### config.mk
export PLATFORM = ihp-sg13g2
export DESIGN_NAME = arbiter_puf_keygen
export DESIGN_NICKNAME = d
export VERILOG_FILES = /design/src/rtl/apuf_pkg.sv /design/src/rtl/apuf_chain.sv /design/src/rtl/arbiter_puf_keygen.sv
export SDC_FILE = /design/constraint.sdc
export NUM_CORES = 1
export LEC_CHECK = 0
export ABC_AREA = 1
export BUFFER_PORTS_ARGS = -buffer_cell sg13g2_buf_2
export CORE_MARGIN = 24
export CORE_UTILIZATION = 45
export DETAILED_ROUTE_END_ITERATION = 8
export PLACE_DENSITY_LB_ADDON = 0.2
export SETUP_SLACK_MARGIN = 0.3
export SKIP_CTS_REPAIR_TIMING = 1
export SLEW_MARGIN = 20
export SYNTH_ARGS = -nofsm -noshare
export SYNTH_HDL_FRONTEND = slang
export SYNTH_HIERARCHICAL = 1
export SYNTH_SLANG_ARGS = --single-unit
### constraint.sdc
create_clock -name clk -period 1.4 [get_ports clk]
set_input_delay 0.07 -clock clk [delete_from_list [all_inputs] [get_ports clk]]
set_output_delay 0.07 -clock clk [all_outputs]
set_load 0.01 [all_outputs]
### src/rtl/apuf_pkg.sv
// rtl/apuf_pkg.sv - shared FSM state type and LFSR tap table for the arbiter PUF key generator
package apuf_pkg;

    typedef enum logic [2:0] {
        IDLE,
        DISCHARGE,
        LAUNCH,
        SETTLE_W,
        SAMPLE,
        NEXT,
        DONE
    } apuf_state_e;

    // One-hot bit for 1-based tap position n (0 means "no tap").
    function automatic logic [63:0] bitp(input int n);
        return (n > 0) ? (64'd1 << (n - 1)) : 64'd0;
    endfunction

    // Maximal-length tap sets for widths 8..64, bit (t-1) set for every tap t.
    // Used as the XOR mask of a right-shifting Galois LFSR.
    function automatic logic [63:0] lfsr_taps(input int width);
        logic [63:0] m;
        case (width)
            8:  m = bitp(8)  | bitp(6)  | bitp(5)  | bitp(4);
            9:  m = bitp(9)  | bitp(5);
            10: m = bitp(10) | bitp(7);
            11: m = bitp(11) | bitp(9);
            12: m = bitp(12) | bitp(6)  | bitp(4)  | bitp(1);
            13: m = bitp(13) | bitp(4)  | bitp(3)  | bitp(1);
            14: m = bitp(14) | bitp(5)  | bitp(3)  | bitp(1);
            15: m = bitp(15) | bitp(14);
            16: m = bitp(16) | bitp(15) | bitp(13) | bitp(4);
            17: m = bitp(17) | bitp(14);
            18: m = bitp(18) | bitp(11);
            19: m = bitp(19) | bitp(6)  | bitp(2)  | bitp(1);
            20: m = bitp(20) | bitp(17);
            21: m = bitp(21) | bitp(19);
            22: m = bitp(22) | bitp(21);
            23: m = bitp(23) | bitp(18);
            24: m = bitp(24) | bitp(23) | bitp(22) | bitp(17);
            25: m = bitp(25) | bitp(22);
            26: m = bitp(26) | bitp(6)  | bitp(2)  | bitp(1);
            27: m = bitp(27) | bitp(5)  | bitp(2)  | bitp(1);
            28: m = bitp(28) | bitp(25);
            29: m = bitp(29) | bitp(27);
            30: m = bitp(30) | bitp(6)  | bitp(4)  | bitp(1);
            31: m = bitp(31) | bitp(28);
            32: m = bitp(32) | bitp(22) | bitp(2)  | bitp(1);
            33: m = bitp(33) | bitp(20);
            34: m = bitp(34) | bitp(27) | bitp(2)  | bitp(1);
            35: m = bitp(35) | bitp(33);
            36: m = bitp(36) | bitp(25);
            37: m = bitp(37) | bitp(5)  | bitp(4)  | bitp(3) | bitp(2) | bitp(1);
            38: m = bitp(38) | bitp(6)  | bitp(5)  | bitp(1);
            39: m = bitp(39) | bitp(35);
            40: m = bitp(40) | bitp(38) | bitp(21) | bitp(19);
            41: m = bitp(41) | bitp(38);
            42: m = bitp(42) | bitp(41) | bitp(20) | bitp(19);
            43: m = bitp(43) | bitp(42) | bitp(38) | bitp(37);
            44: m = bitp(44) | bitp(43) | bitp(18) | bitp(17);
            45: m = bitp(45) | bitp(44) | bitp(42) | bitp(41);
            46: m = bitp(46) | bitp(45) | bitp(26) | bitp(25);
            47: m = bitp(47) | bitp(42);
            48: m = bitp(48) | bitp(47) | bitp(21) | bitp(20);
            49: m = bitp(49) | bitp(40);
            50: m = bitp(50) | bitp(49) | bitp(24) | bitp(23);
            51: m = bitp(51) | bitp(50) | bitp(36) | bitp(35);
            52: m = bitp(52) | bitp(49);
            53: m = bitp(53) | bitp(52) | bitp(38) | bitp(37);
            54: m = bitp(54) | bitp(53) | bitp(18) | bitp(17);
            55: m = bitp(55) | bitp(31);
            56: m = bitp(56) | bitp(55) | bitp(35) | bitp(34);
            57: m = bitp(57) | bitp(50);
            58: m = bitp(58) | bitp(39);
            59: m = bitp(59) | bitp(58) | bitp(38) | bitp(37);
            60: m = bitp(60) | bitp(59);
            61: m = bitp(61) | bitp(60) | bitp(46) | bitp(45);
            62: m = bitp(62) | bitp(61) | bitp(6)  | bitp(5);
            63: m = bitp(63) | bitp(62);
            64: m = bitp(64) | bitp(63) | bitp(61) | bitp(60);
            default: m = bitp(width) | bitp(width - 1);
        endcase
        return m;
    endfunction

endpackage

### src/rtl/apuf_chain.sv
// rtl/apuf_chain.sv - one switch-mux arbiter chain with arbiter latch
//
// Ports:
//   clk, rst   - clock / sync reset (used by the simulation model only)
//   launch     - rising edge races down both paths of the chain
//   challenge  - one select bit per mux stage
//   clr        - clears the arbiter latch before the next launch
//   out        - arbiter decision (1 = top path arrived first)
module apuf_chain #(
    parameter int STAGES   = 16,
    parameter int CHAIN_ID = 0,
    parameter bit NOISY    = 1'b0
) (
    input  logic              clk,
    input  logic              rst,
    input  logic              launch,
    input  logic [STAGES-1:0] challenge,
    input  logic              clr,
    output logic              out
);

`ifndef SYNTHESIS
    // Deterministic stand-in for the silicon race: parity of the challenge
    // xored with the chain id, or a fixed 5-vote flicker pattern for a chain
    // marked noisy (votes 1,0,1,1,0 -> bit i of the pattern is vote i).
    localparam logic [STAGES-1:0] ID_MASK       = STAGES'(CHAIN_ID);
    localparam logic [4:0]        NOISE_PATTERN = 5'b01101;

    logic       arb_q;
    logic [2:0] vote_q;

    always_ff @(posedge clk) begin
        if (rst) begin
            arb_q  <= 1'b0;
            vote_q <= 3'd0;
        end else if (clr) begin
            arb_q  <= 1'b0;
        end else if (launch) begin
            arb_q  <= NOISY ? NOISE_PATTERN[vote_q] : ^(challenge ^ ID_MASK);
            vote_q <= (vote_q == 3'd4) ? 3'd0 : vote_q + 3'd1;
        end
    end

    assign out = arb_q;
`else
    (* dont_touch = "true" *) logic [STAGES:0] top_w;
    (* dont_touch = "true" *) logic [STAGES:0] bot_w;
    (* dont_touch = "true" *) logic            arb_q;

    assign top_w[0] = launch;
    assign bot_w[0] = launch;

    // Each stage either passes both edges straight through or swaps them.
    for (genvar i = 0; i < STAGES; i++) begin : g_stage
        assign top_w[i+1] = challenge[i] ? bot_w[i] : top_w[i];
        assign bot_w[i+1] = challenge[i] ? top_w[i] : bot_w[i];
    end

    // Arbiter: the bottom edge clocks in the top path; a 1 means top won.
    always_ff @(posedge bot_w[STAGES] or posedge clr) begin
        if (clr) arb_q <= 1'b0;
        else     arb_q <= top_w[STAGES];
    end

    assign out = arb_q;
`endif

endmodule

### src/rtl/arbiter_puf_keygen.sv
// rtl/arbiter_puf_keygen.sv - majority-voted key generation from a bank of arbiter PUF chains
//
// Ports:
//   clk          - single clock
//   reset        - synchronous active-high reset
//   start        - request one key generation (accepted only when idle)
//   seed         - initial challenge, sampled on the accepted start
//   busy         - high in every state except IDLE
//   done         - one-cycle pulse when response/unstable_cnt are valid
//   response     - majority-voted key bits
//   unstable_cnt - number of bits whose votes were not unanimous
module arbiter_puf_keygen
    import apuf_pkg::*;
#(
    parameter int STAGES          = 16,
    parameter int CHAINS          = 4,
    parameter int VOTES           = 5,
    parameter int RESP_BITS       = 32,
    parameter int SETTLE          = 4,
    parameter int SIM_NOISY_CHAIN = -1
) (
    input  logic                           clk,
    input  logic                           reset,
    input  logic                           start,
    input  logic [STAGES-1:0]              seed,
    output logic                           busy,
    output logic                           done,
    output logic [RESP_BITS-1:0]           response,
    output logic [$clog2(RESP_BITS+1)-1:0] unstable_cnt
);

    localparam int IW = (RESP_BITS > 1) ? $clog2(RESP_BITS) : 1;
    localparam int CW = (CHAINS > 1) ? $clog2(CHAINS) : 1;
    localparam int VW = $clog2(VOTES + 1);
    localparam int SW = $clog2(SETTLE + 1);
    localparam int UW = $clog2(RESP_BITS + 1);

    localparam logic [63:0]       TAPS_ALL = lfsr_taps(STAGES);
    localparam logic [STAGES-1:0] TAPS     = TAPS_ALL[STAGES-1:0];

    apuf_state_e          state_q, state_d;
    logic [STAGES-1:0]    lfsr_q, lfsr_d;
    logic [IW-1:0]        bit_q, bit_d;
    logic [CW-1:0]        sel_q, sel_d;       // bit index mod CHAINS, kept as its own counter
    logic [VW-1:0]        vote_q, vote_d;
    logic [VW-1:0]        ones_q, ones_d;
    logic [SW-1:0]        settle_q, settle_d;
    logic [RESP_BITS-1:0] resp_q, resp_d;
    logic [UW-1:0]        unst_q, unst_d;

    logic [CHAINS-1:0]    chain_out;
    logic [CHAINS-1:0]    launch_vec;
    logic                 chain_clr;
    logic                 sel_out;

    // Launch lines are decoded straight from state, so reset gates them to
    // keep every line low in the reset cycle itself.
    always_comb begin
        launch_vec = '0;
        if (state_q == LAUNCH && !reset) launch_vec[sel_q] = 1'b1;
    end

    assign chain_clr = (state_q == DISCHARGE) || reset;
    assign sel_out   = chain_out[sel_q];

    for (genvar g = 0; g < CHAINS; g++) begin : g_chain
        (* dont_touch = "true" *)
        apuf_chain #(
            .STAGES   (STAGES),
            .CHAIN_ID (g),
            .NOISY    (g == SIM_NOISY_CHAIN)
        ) u_chain (
            .clk       (clk),
            .rst       (reset),
            .launch    (launch_vec[g]),
            .challenge (lfsr_q),
            .clr       (chain_clr),
            .out       (chain_out[g])
        );
    end

    always_comb begin
        state_d  = state_q;
        lfsr_d   = lfsr_q;
        bit_d    = bit_q;
        sel_d    = sel_q;
        vote_d   = vote_q;
        ones_d   = ones_q;
        settle_d = settle_q;
        resp_d   = resp_q;
        unst_d   = unst_q;

        case (state_q)
            IDLE: begin
                if (start) begin
                    // An all-zero seed would lock the LFSR, so substitute all-ones.
                    lfsr_d  = (seed == '0) ? '1 : seed;
                    bit_d   = '0;
                    sel_d   = '0;
                    vote_d  = '0;
                    ones_d  = '0;
                    resp_d  = '0;
                    unst_d  = '0;
                    state_d = DISCHARGE;
                end
            end
            DISCHARGE: state_d = LAUNCH;
            LAUNCH: begin
                settle_d = '0;
                state_d  = SETTLE_W;
            end
            SETTLE_W: begin
                if (settle_q == SW'(SETTLE - 1)) state_d = SAMPLE;
                else settle_d = settle_q + 1'b1;
            end
            SAMPLE: begin
                ones_d = ones_q + VW'(sel_out);
                if (vote_q == VW'(VOTES - 1)) begin
                    vote_d  = '0;
                    state_d = NEXT;
                end else begin
                    vote_d  = vote_q + 1'b1;
                    state_d = DISCHARGE;
                end
            end
            NEXT: begin
                resp_d[bit_q] = (ones_q > VW'(VOTES / 2));
                if (ones_q != '0 && ones_q != VW'(VOTES)) unst_d = unst_q + 1'b1;
                lfsr_d = {1'b0, lfsr_q[STAGES-1:1]} ^ (lfsr_q[0] ? TAPS : '0);
                ones_d = '0;
                if (bit_q == IW'(RESP_BITS - 1)) begin
                    state_d = DONE;
                end else begin
                    bit_d   = bit_q + 1'b1;
                    sel_d   = (sel_q == CW'(CHAINS - 1)) ? '0 : sel_q + 1'b1;
                    state_d = DISCHARGE;
                end
            end
            DONE:    state_d = IDLE;
            default: state_d = IDLE;
        endcase
    end

    always_ff @(posedge clk) begin
        if (reset) begin
            state_q  <= IDLE;
            lfsr_q   <= '1;
            bit_q    <= '0;
            sel_q    <= '0;
            vote_q   <= '0;
            ones_q   <= '0;
            settle_q <= '0;
            resp_q   <= '0;
            unst_q   <= '0;
        end else begin
            state_q  <= state_d;
            lfsr_q   <= lfsr_d;
            bit_q    <= bit_d;
            sel_q    <= sel_d;
            vote_q   <= vote_d;
            ones_q   <= ones_d;
            settle_q <= settle_d;
            resp_q   <= resp_d;
            unst_q   <= unst_d;
        end
    end

    assign busy         = (state_q != IDLE);
    assign done         = (state_q == DONE);
    assign response     = resp_q;
    assign unstable_cnt = unst_q;

endmodule

==> results of run 1 <==
## worst min-delay path, cell delays in order
cell and delay [ns]:
buf_2 0.06, nor2_1 0.13, nor3_1 0.08
## per-stage QoR
| stage | instance area, um^2 | util [%] | hold WS (ns) | total power, mW | cells |
|---|---|---|---|---|---|
| global placement | 6670 | 53.3 | 0.259 | 2.70 | 509 |
| floorplan | 6330 | - | 0.244 | 2.62 | 465 |
| detailed placement | 6670 | 53.3 | 0.262 | 2.72 | 509 |
| global route | 7500 | 59.9 | 0.0598 | 4.35 | 560 |
| CTS | 7100 | 56.7 | -0.0910 | 4.10 | 533 |
| finish | 7500 | 59.9 | 0.0541 | 4.18 | 560 |
## metal layers
layer / vias up / track usage [%]
Metal5: - / 0
Metal4: 0 / 0
Metal3: 57 / 9.74
Metal2: 1348 / 14.3
Metal1: 1626 / -
## final cells by class
| cell class | count | share of cell area [%] |
|---|---|---|
| Multi-Input combinational cell | 285 | 33.7 |
| Clock buffer | 17 | 5.23 |
| Inverter | 39 | 3.34 |
| Timing Repair Buffer | 94 | 11.8 |
| Tie cell | 57 | 5.52 |
| Clock inverter | 7 | 0.508 |
| Sequential cell | 61 | 39.9 |
## layout by cell type (no fill, tap or decap), drive strengths merged
master / instances
xnor2: 2
nor3: 16
dfrbpq: 61
buf: 110
a21o: 1
dlygate4sd3: 1
nor4: 1
nor2: 61
nor2b: 10
tiehi: 57
nand2b: 5
nand3: 36
o21ai: 19
inv: 46
a21oi: 39
and2: 1
a22oi: 17
nand2: 76
nand3b: 1
## sequential cells by signal, indices dropped and copies added (netlist names)
signal / flops
response: 32
unstable_cnt: 6
state_q: 3
bit_q: 5
sel_q: 2
vote_q: 3
ones_q: 3
g_chain.u_chain/out: 4
settle_q: 3
## power breakdown
group          internal, mW  switching [mW]  total, mW
Combinational         0.181           0.330      0.511
Sequential             2.27          0.0264       2.29
Clock                 0.875           0.499       1.37
Total                  3.32           0.855       4.18
## final timing paths
kind / slack (ns) / endpoint / startpoint / cells past startpoint
worst min register to register: 0.28 / settle_q[2]$_SDFFE_PP0P_ / settle_q[2]$_SDFFE_PP0P_ / 1
worst max register to register: 0.32 / unstable_cnt[4]$_SDFFE_PP0P_ / state_q[1]$_SDFFE_PP0P_ / 11
worst max-delay path: 0.32 / unstable_cnt[4]$_SDFFE_PP0P_ / state_q[1]$_SDFFE_PP0P_ / 11
worst min-delay path: 0.05 / state_q[0]$_SDFFE_PP0P_ / start / 3
==> summary.txt, run 1 <==
Outcome
  • Status: complete, but fails checks
  • Failing checks: fanout limit

Power and ir drop
  • Worst IR Drop VDD: around 5900 uV
  • Leakage power: approximately 340 nW
  • Power density over the cells: around 560 mW/mm^2

Logic synthesis
  • Cells after synthesis: approximately 400
  • Syn avg cell area: approximately 14 um^2
  • Synthesized cell area: slightly below 0.006 mm^2
  • Synth Warn #: 43

Setup path
  • CP Max Fanout: 6
  • WP data arrival: around 1.3 ns
  • Crit path max-delay family: simple AND/OR/NAND/NOR gates
  • Worst endpoint required time: 1.62 ns
  • Worst path cell trace: inv_4, nand3_1, buf_4, buf_1, inv_2, nand3_1, nand2_2, inv_4, nand2b_2, nand2_1, nor2_1
  • CP startpoint kind: register
  • CP endpoint kind: register
  • Kind of critical path: register to register
  • Critical path buffers and inverters: 5
  • Critical path's slowest cell: dfrbpq_2
  • CP max stage delay: 0.21 ns

Floorplanning
  • Die H: roughly 160 um
  • Initial Utilization: between 40% and 50%
  • Boundary pin count: just under 60
  • Core area: around 0.013 mm^2
  • Full die area: ~0.026 mm^2
  • Num rows: 29
  • Tap Count: 0
  • Chip width: 163 um

Timing
  • Minimum clock period: between 1 and 1.5 ns
  • Endpoints left unconstrained: 4
  • Max Slew Vio Count: 0
  • Final period utilization: 77.0%
  • Setup violators final: 0
  • Clk_skew: around 0.0026 ns
  • FMAX: roughly 0.93 GHz
  • Register pins left without a clock: 4
  • Max_slew headroom: between 80% and 90%
  • Hold Fails Final Rpt: 0
  • Worst-Margin Slew: between 0.2 and 0.3 ns
  • Setup TNS: 0 ns
  • RSZ-0062 raised after global routing: true
  • Final setup margin: between 0.3 and 0.4 ns
  • Max-fanout violation count: 1

Cells and area
  • Register area: about 0.0030 mm^2
  • ANT cells: 0
  • Synth-to-layout area growth: 26.7%
  • Final net count: 574
  • Number of fill cells: 718
  • Multi-input logic area: 0.00253 mm^2
  • Layout cell share with drive strength beyond 1: about 23%

Routing
  • DR WL Metal3: 5100 um
  • Total vias in the final route: around 3000
  • Uppermost layer routed: Metal4
  • Routed WL per cell: between 20 and 25 um
  • WL Metal4: between 300 and 400 um
  • Drt first-iter violations: approximately 250
  • Wl on Metal2: between 5000 and 6000 um
  • Final ANT Viol Nets: 0
  • Avg Vias per Cell: between 5 and 6
  • DRC viols: 0
  • Total wire length: 11300 um
  • Drt pass-1 iters: 4

Clocking
  • CTS H-Tree Depth: 4
  • CTS max path bufs: 2
  • CTS Root Cell: buf_4
  • Clk slew on worst S/H paths: approximately 0.03 ns
  • Clock latency on the worst-skew pair: ~0.33 ns
  • CTS tree: done
  • TritonCTS Buffers: 17

Place
  • Port Buffers: 42
  • Dpl hpwl: about 8400 um
  • DP Worst Slack: roughly 0.16 ns
  • GP Congestion: between 0.4 and 0.5

Global routing
  • Largest net degree at the start of global routing: 17
  • Grt total ovfl: 0
  • Number of global-route vias before repair: 2955
  • Gr usage total: 5.88%
  • Antenna violations before repair: 0
  • Global-route wire length before repair: 17500 um

Job
  • Max Cap Violations: 0

Hold path
  • Min-delay worst type: input pin to register
Power figures use the tool's default switching activity.
==> run 2: changes to the inputs <==
==> constraint.sdc (replaced) <==
create_clock -name clk -period 0.95 [get_ports clk]
set_input_delay 0.0475 -clock clk [delete_from_list [all_inputs] [get_ports clk]]
set_output_delay 0.0475 -clock clk [all_outputs]
set_load 0.01 [all_outputs]
==> summary.txt, run 2 (same netlist as run 1, synthesis figures left out) <==
Setup path
  • CP max stage delay: 0.21 ns (about the same)
  • Worst R2R Setup Slack: -0.15 ns (-0.47 ns)
  • CP startpoint kind: register
  • Reg2Reg Depth: 9 (-2)
  • Kind of critical path: register to register
  • CP endpoint kind: register
  • R2r startpoint: state_q[1]$_SDFFE_PP0P_
  • Worst endpoint required time: 1.16 ns (-0.46 ns)
  • Critical path's slowest cell: dfrbpq_2
  • Worst path cell trace: nor2_2, nand3_1, nand2_2, nand2_2, buf_8, inv_4, nand2b_2, nor2_2, nor2_1
  • Critical R2R Capture: unstable_cnt[5]$_SDFFE_PP0P_
  • WP data arrival: 1.31 ns (+0.02 ns)
  • CP Max Fanout: 6 (unchanged)

Hold path
  • Hold Crit Start: reset
  • Hold Path Depth: 3 (unchanged)
  • Min-delay worst type: input pin to register
  • Hold EP: state_q[2]$_SDFFE_PP0P_

Floorplanning
  • Die H: 163 um (unchanged)
  • Chip width: 163 um (unchanged)
  • Full die area: 0.0265 mm^2 (unchanged)
  • Tap Count: 0 (unchanged)
  • Core area: 0.0125 mm^2 (unchanged)
  • Initial Utilization: 47.3% (unchanged)
  • Boundary pin count: 59 (unchanged)
  • Num rows: 29 (unchanged)

Routing
  • Total wire length: 13400 um (+19%)
  • Drt first-iter violations: 173 (-30%)
  • Final ANT Viol Nets: 0 (unchanged)
  • Avg Vias per Cell: 5.22 (-3.5%)
  • DRC viols: 0 (unchanged)
  • Routed WL per cell: 20.6 um (+2.3%)
  • Drt pass-1 iters: 4 (unchanged)
  • Total vias in the final route: 3409 (+12%)

Timing
  • RSZ-0062 raised after global routing: true
  • Worst-Margin Slew: 0.297 ns (-0.00226 ns)
  • FMAX: 0.909 GHz (-1.9%)
  • Register pins left without a clock: 4 (unchanged)
  • Final setup margin: -0.150 ns (-0.471 ns)
  • Max-fanout violation count: 1 (unchanged)
  • Max_slew headroom: 88.2% (+0.090 points)
  • Minimum clock period: 1.10 ns (+0.0214 ns)
  • Setup violators final: 55 (+55)
  • Endpoints left unconstrained: 4 (unchanged)
  • Clk_skew: 0.00436 ns (+0.00176 ns)
  • Hold Fails Final Rpt: 0 (unchanged)
  • Final period utilization: 116% (+39 points)
  • Max Slew Vio Count: 0 (unchanged)

Global routing
  • Largest net degree at the start of global routing: 17 (unchanged)
  • Global-route wire length before repair: 19100 um (+9.3%)
  • Antenna violations before repair: 0 (unchanged)
  • Gr usage total: 6.22% (+0.34 points)
  • Grt total ovfl: 0 (unchanged)
  • Number of global-route vias before repair: 3220 (+9.0%)

Clocking
  • CTS Root Cell: buf_4
  • CTS tree: done
  • TritonCTS Buffers: 17 (unchanged)
  • CTS H-Tree Depth: 4 (unchanged)
  • CTS max path bufs: 2 (unchanged)
  • Clk slew on worst S/H paths: 0.03 ns (about the same)
  • Clock latency on the worst-skew pair: 0.33 ns (about the same)

Job
  • Max Cap Violations: 0 (unchanged)

Place
  • Dpl hpwl: 9310 um (+11%)
  • Port Buffers: 42 (unchanged)
  • Placed Area: 0.00723 mm^2 (+8.3%)
  • GP Congestion: 0.493 (-0.90%)

Cells and area
  • Layout cell share with drive strength beyond 1: 36.1% (+14 points)
  • Final net count: 659 (+15%)
  • Cell area after layout: 0.00911 mm^2 (+22%)
  • Synth-to-layout area growth: 54.0%
  • Finished Core Util: 72.8% (+13 points)
  • Number of fill cells: 589 (-18%)
  • Most common cell after layout, fill and taps aside: buf_1
  • Most frequent cells in the layout: buf_1, tiehi, buf_8, nand2_1, buf_2
  • ANT cells: 0 (unchanged)
  • Largest register FFs: 32 (unchanged)

Power and ir drop
  • Total power: 6.88 mW (+65%)
  • Worst IR Drop VDD: 19800 uV (+240%)
  • Power density over the cells: 755 mW/mm^2 (+35%)
  • Leakage power: 283 nW (-18%)

Outcome
  • Status: complete, but fails checks
  • Failing checks: fanout limit, setup timing
## run 2: cell count changes in the layout (fill, tap and decap cells not counted), sizes merged
cell  change
buf      +93
## run 2: layout make-up
cell class,count,area [um^2],share of cell area [%]
tie cells,57,414,4.54
clock buffers,25,450,4.94
inverters,39,267,2.93
flip-flops and latches,61,3040,33.4
repair buffers,179,2130,23.3
multi-input cells,285,2770,30.4
clock inverters,7,38.1,0.418
## run 2: worst max-delay path: cells and delay by family (launching register included)
family / cells / cell delay, ns
and+or+nand+nor: 7 / 0.65
DFF: 1 / 0.21
buffers and inverters: 2 / 0.13
## run 2: worst max-delay path by stage
stage | startpoint | endpoint | cells after the start
floorplan | state_q[1]$_SDFFE_PP0P_ | response[12]$_SDFFE_PP0P_ | 9
global placement | state_q[1]$_SDFFE_PP0P_ | unstable_cnt[5]$_SDFFE_PP0P_ | 9
detailed placement | state_q[2]$_SDFFE_PP0P_ | response[1]$_SDFFE_PP0P_ | 8
CTS | state_q[2]$_SDFFE_PP0P_ | response[12]$_SDFFE_PP0P_ | 8
global route | state_q[1]$_SDFFE_PP0P_ | unstable_cnt[5]$_SDFFE_PP0P_ | 9
finish | state_q[1]$_SDFFE_PP0P_ | unstable_cnt[5]$_SDFFE_PP0P_ | 9
## run 2: layer usage
layer	GRT usage [%]	wire (um)
Metal2	15.8	7610
Metal3	9.76	5460
Metal4	0	367
Metal5	0	0
## run 2: power breakdown
part	switching, mW	internal (mW)	total [mW]
clock network	0.760	1.38	2.14
registers	0.0382	3.35	3.38
logic	0.671	0.680	1.35
## run 2: stage by stage
stage / setup slack, ns / std cells / hold WS [ns] / setup TNS (ns)
3_5_place_dp: -0.0519 / 565 / 0.238 / -0.750
4_1_cts: -0.125 / 597 / -0.106 / -2.36
2_1_floorplan: 0.00982 / 465 / 0.198 / 0
6_report: -0.150 / 653 / 0.0102 / -4.21
3_3_place_gp: -0.0281 / 565 / 0.223 / -0.266
5_1_grt: -0.204 / 653 / -0.00258 / -7.79
==> run 3: changes to the inputs <==
--- a/config.mk
+++ b/config.mk
@@ -10,6 +10,7 @@
 export CORE_MARGIN = 24
 export CORE_UTILIZATION = 45
 export DETAILED_ROUTE_END_ITERATION = 8
+export HOLD_SLACK_MARGIN = 0.06
 export PLACE_DENSITY_LB_ADDON = 0.2
 export SETUP_SLACK_MARGIN = 0.3
 export SKIP_CTS_REPAIR_TIMING = 1
==> summary.txt, run 3 (same netlist as run 1, synthesis figures left out) <==
Outcome
  • Status: complete, but fails checks
  • Failing checks: fanout limit, setup timing

Setup path
  • CP Max Fanout: 6 (unchanged)
  • CP endpoint kind: register
  • Worst endpoint required time: 1.16 ns (about the same)
  • CP max stage delay: 0.20 ns (about the same)
  • Critical R2R Capture: unstable_cnt[5]$_SDFFE_PP0P_
  • Worst R2R Setup Slack: -0.13 ns (+0.02 ns)
  • Critical path buffers and inverters: 2 (unchanged)
  • Kind of critical path: register to register
  • WP data arrival: 1.29 ns (-0.02 ns)
  • CP startpoint kind: register
  • R2r startpoint: state_q[1]$_SDFFE_PP0P_
  • Critical path's slowest cell: dfrbpq_2
  • Crit path max-delay family: simple AND/OR/NAND/NOR gates
  • Worst path cell trace: nor2_2, nand3_1, nand2_2, nand2_2, buf_8, inv_4, nand2b_2, nor2_2, nor2_1
  • Reg2Reg Depth: 9 (unchanged)

Routing
  • Final ANT Viol Nets: 0 (unchanged)
  • Drt first-iter violations: 179 (+3.5%)
  • Avg Vias per Cell: 5.23 (+0.10%)
  • Total wire length: 13400 um (-0.16%)
  • Total vias in the final route: 3423 (+0.41%)
  • Routed WL per cell: 20.5 um (-0.46%)
  • Drt pass-1 iters: 4 (unchanged)
  • DRC viols: 0 (unchanged)

Power and ir drop
  • Clk pwr share: 31.1% (about the same)
  • Internal cell power: 5.41 mW (about the same)
  • Total power: 6.88 mW (about the same)
  • Sw Pwr: 1.47 mW (-0.26%)
  • Worst IR Drop VDD: 19800 uV (about the same)
  • Leakage power: 282 nW (-0.56%)
  • Gate power share: 19.7% (about the same)
  • Reg power frac: 49.2% (about the same)
  • Power density over the cells: 752 mW/mm^2 (-0.35%)
  • Sw Share: 21.3% (-0.056 points)

Timing
  • Max-fanout violation count: 1 (unchanged)
  • Final period utilization: 113% (-2.3 points)
  • Max Slew Vio Count: 0 (unchanged)
  • RSZ-0062 raised after global routing: true
  • Hold Fails Final Rpt: 0 (unchanged)
  • Max_slew headroom: 88.2% (about the same)
  • Final setup margin: -0.128 ns (+0.0221 ns)
  • Endpoints left unconstrained: 4 (unchanged)
  • Minimum clock period: 1.08 ns (-0.0221 ns)
  • Worst-Margin Slew: 0.296 ns (-0.00151 ns)
  • FMAX: 0.928 GHz (+2.0%)
  • Setup violators final: 54 (-1.8%)
  • Register pins left without a clock: 4 (unchanged)
  • Clk_skew: 0.00434 ns (-0.0000182 ns)

Global routing
  • Largest net degree at the start of global routing: 17 (unchanged)
  • Global-route wire length before repair: 19100 um (unchanged)
  • Gr usage total: 6.22% (unchanged)
  • Number of global-route vias before repair: 3220 (unchanged)
  • Antenna violations before repair: 0 (unchanged)
  • Grt total ovfl: 0 (unchanged)

Hold path
  • Hold Path Depth: 4 (+1)
  • Hold EP: response[3]$_SDFFE_PP0P_
  • Hold Crit Start: reset
  • Min-delay worst type: input pin to register

Cells and area
  • Layout cell share with drive strength beyond 1: 36.0% (-0.11 points)
  • Largest register FFs: 32 (unchanged)
  • Synth-to-layout area growth: 54.5%
  • Finished Core Util: 73.0% (+0.26 points)
  • ANT cells: 0 (unchanged)
  • Most frequent cells in the layout: buf_1, tiehi, buf_8, nand2_1, buf_2
  • Number of fill cells: 584 (-0.85%)
  • Final net count: 661 (+0.30%)
  • Most common cell after layout, fill and taps aside: buf_1

Clocking
  • CTS max path bufs: 2 (unchanged)
  • Clock latency on the worst-skew pair: 0.33 ns (about the same)
  • CTS Root Cell: buf_4
  • CTS tree: done
  • CTS H-Tree Depth: 4 (unchanged)
  • TritonCTS Buffers: 17 (unchanged)
  • Clk slew on worst S/H paths: 0.03 ns (about the same)

Place
  • Port Buffers: 42 (unchanged)
  • GP Congestion: 0.493 (unchanged)
  • Dpl hpwl: 9310 um (unchanged)

Floorplanning
  • Full die area: 0.0265 mm^2 (unchanged)
  • Num rows: 29 (unchanged)
  • Tap Count: 0 (unchanged)
  • Die H: 163 um (unchanged)
  • Initial Utilization: 47.3% (unchanged)
  • Boundary pin count: 59 (unchanged)
  • Chip width: 163 um (unchanged)
  • Core area: 0.0125 mm^2 (unchanged)

Job
  • Max Cap Violations: 0 (unchanged)
## run 3: cell types whose count changed in the layout (fill, tap and decap cells not counted)
cell           before  now
dlygate4sd3_1       1    3
## run 3: final cells by class
cell class | instances | area [um^2] | area share, %
clock inverter | 7 | 38.1 | 0.417
timing repair buffer | 181 | 2160 | 23.6
clock buffer | 25 | 450 | 4.92
multi-input combinational | 285 | 2770 | 30.3
sequential | 61 | 3040 | 33.3
inverter | 39 | 267 | 2.92
tie | 57 | 414 | 4.52
## run 3: worst min-delay path: stages
cell	delay, ns
buf_2	0.08
nor2_2	0.08
a22oi_1	0.07
a21oi_1	0.04
## run 3: per-layer routing
layer	up-vias	share of wire (%)	wire [um]	track usage [%]
Metal3	81	41	5460	9.76
Metal5	-	0.089	12	0
Metal1	1807	-	-	-
Metal4	2	2.8	373	0
Metal2	1533	56	7560	15.8
## run 3: stage by stage
step	TNS (ns)	hold slack [ns]	instances	cell area, um^2	setup WS, ns
finish	-3.73	0.0299	655	9140	-0.128
detailed placement	-0.750	0.238	565	7230	-0.0519
floorplan	0	0.198	465	6460	0.00982
CTS	-2.36	-0.106	597	7720	-0.125
global placement	-0.266	0.223	565	7230	-0.0281
global route	-8.08	0.0317	655	9140	-0.204
## run 3: worst max path at each step
stage	from	endpoint	slack, ns	cells past startpoint
after floorplan	state_q[1]$_SDFFE_PP0P_	response[12]$_SDFFE_PP0P_	0.01	9
after global placement	state_q[1]$_SDFFE_PP0P_	unstable_cnt[5]$_SDFFE_PP0P_	-0.03	9
after detailed placement	state_q[2]$_SDFFE_PP0P_	response[1]$_SDFFE_PP0P_	-0.05	8
after CTS	state_q[2]$_SDFFE_PP0P_	response[12]$_SDFFE_PP0P_	-0.12	8
after global routing	state_q[0]$_SDFFE_PP0P_	unstable_cnt[5]$_SDFFE_PP0P_	-0.20	10
final	state_q[1]$_SDFFE_PP0P_	unstable_cnt[5]$_SDFFE_PP0P_	-0.13	9
## run 3: power groups by stage
stage | clock network (mW) | logic, mW | registers (mW)
floorplan | 0 | 0.513 | 3.40
CTS | 2.18 | 0.748 | 3.37
finish | 2.14 | 1.35 | 3.38
global route | 2.30 | 1.45 | 3.39
global placement | 0 | 0.724 | 3.40
detailed placement | 0 | 0.741 | 3.40
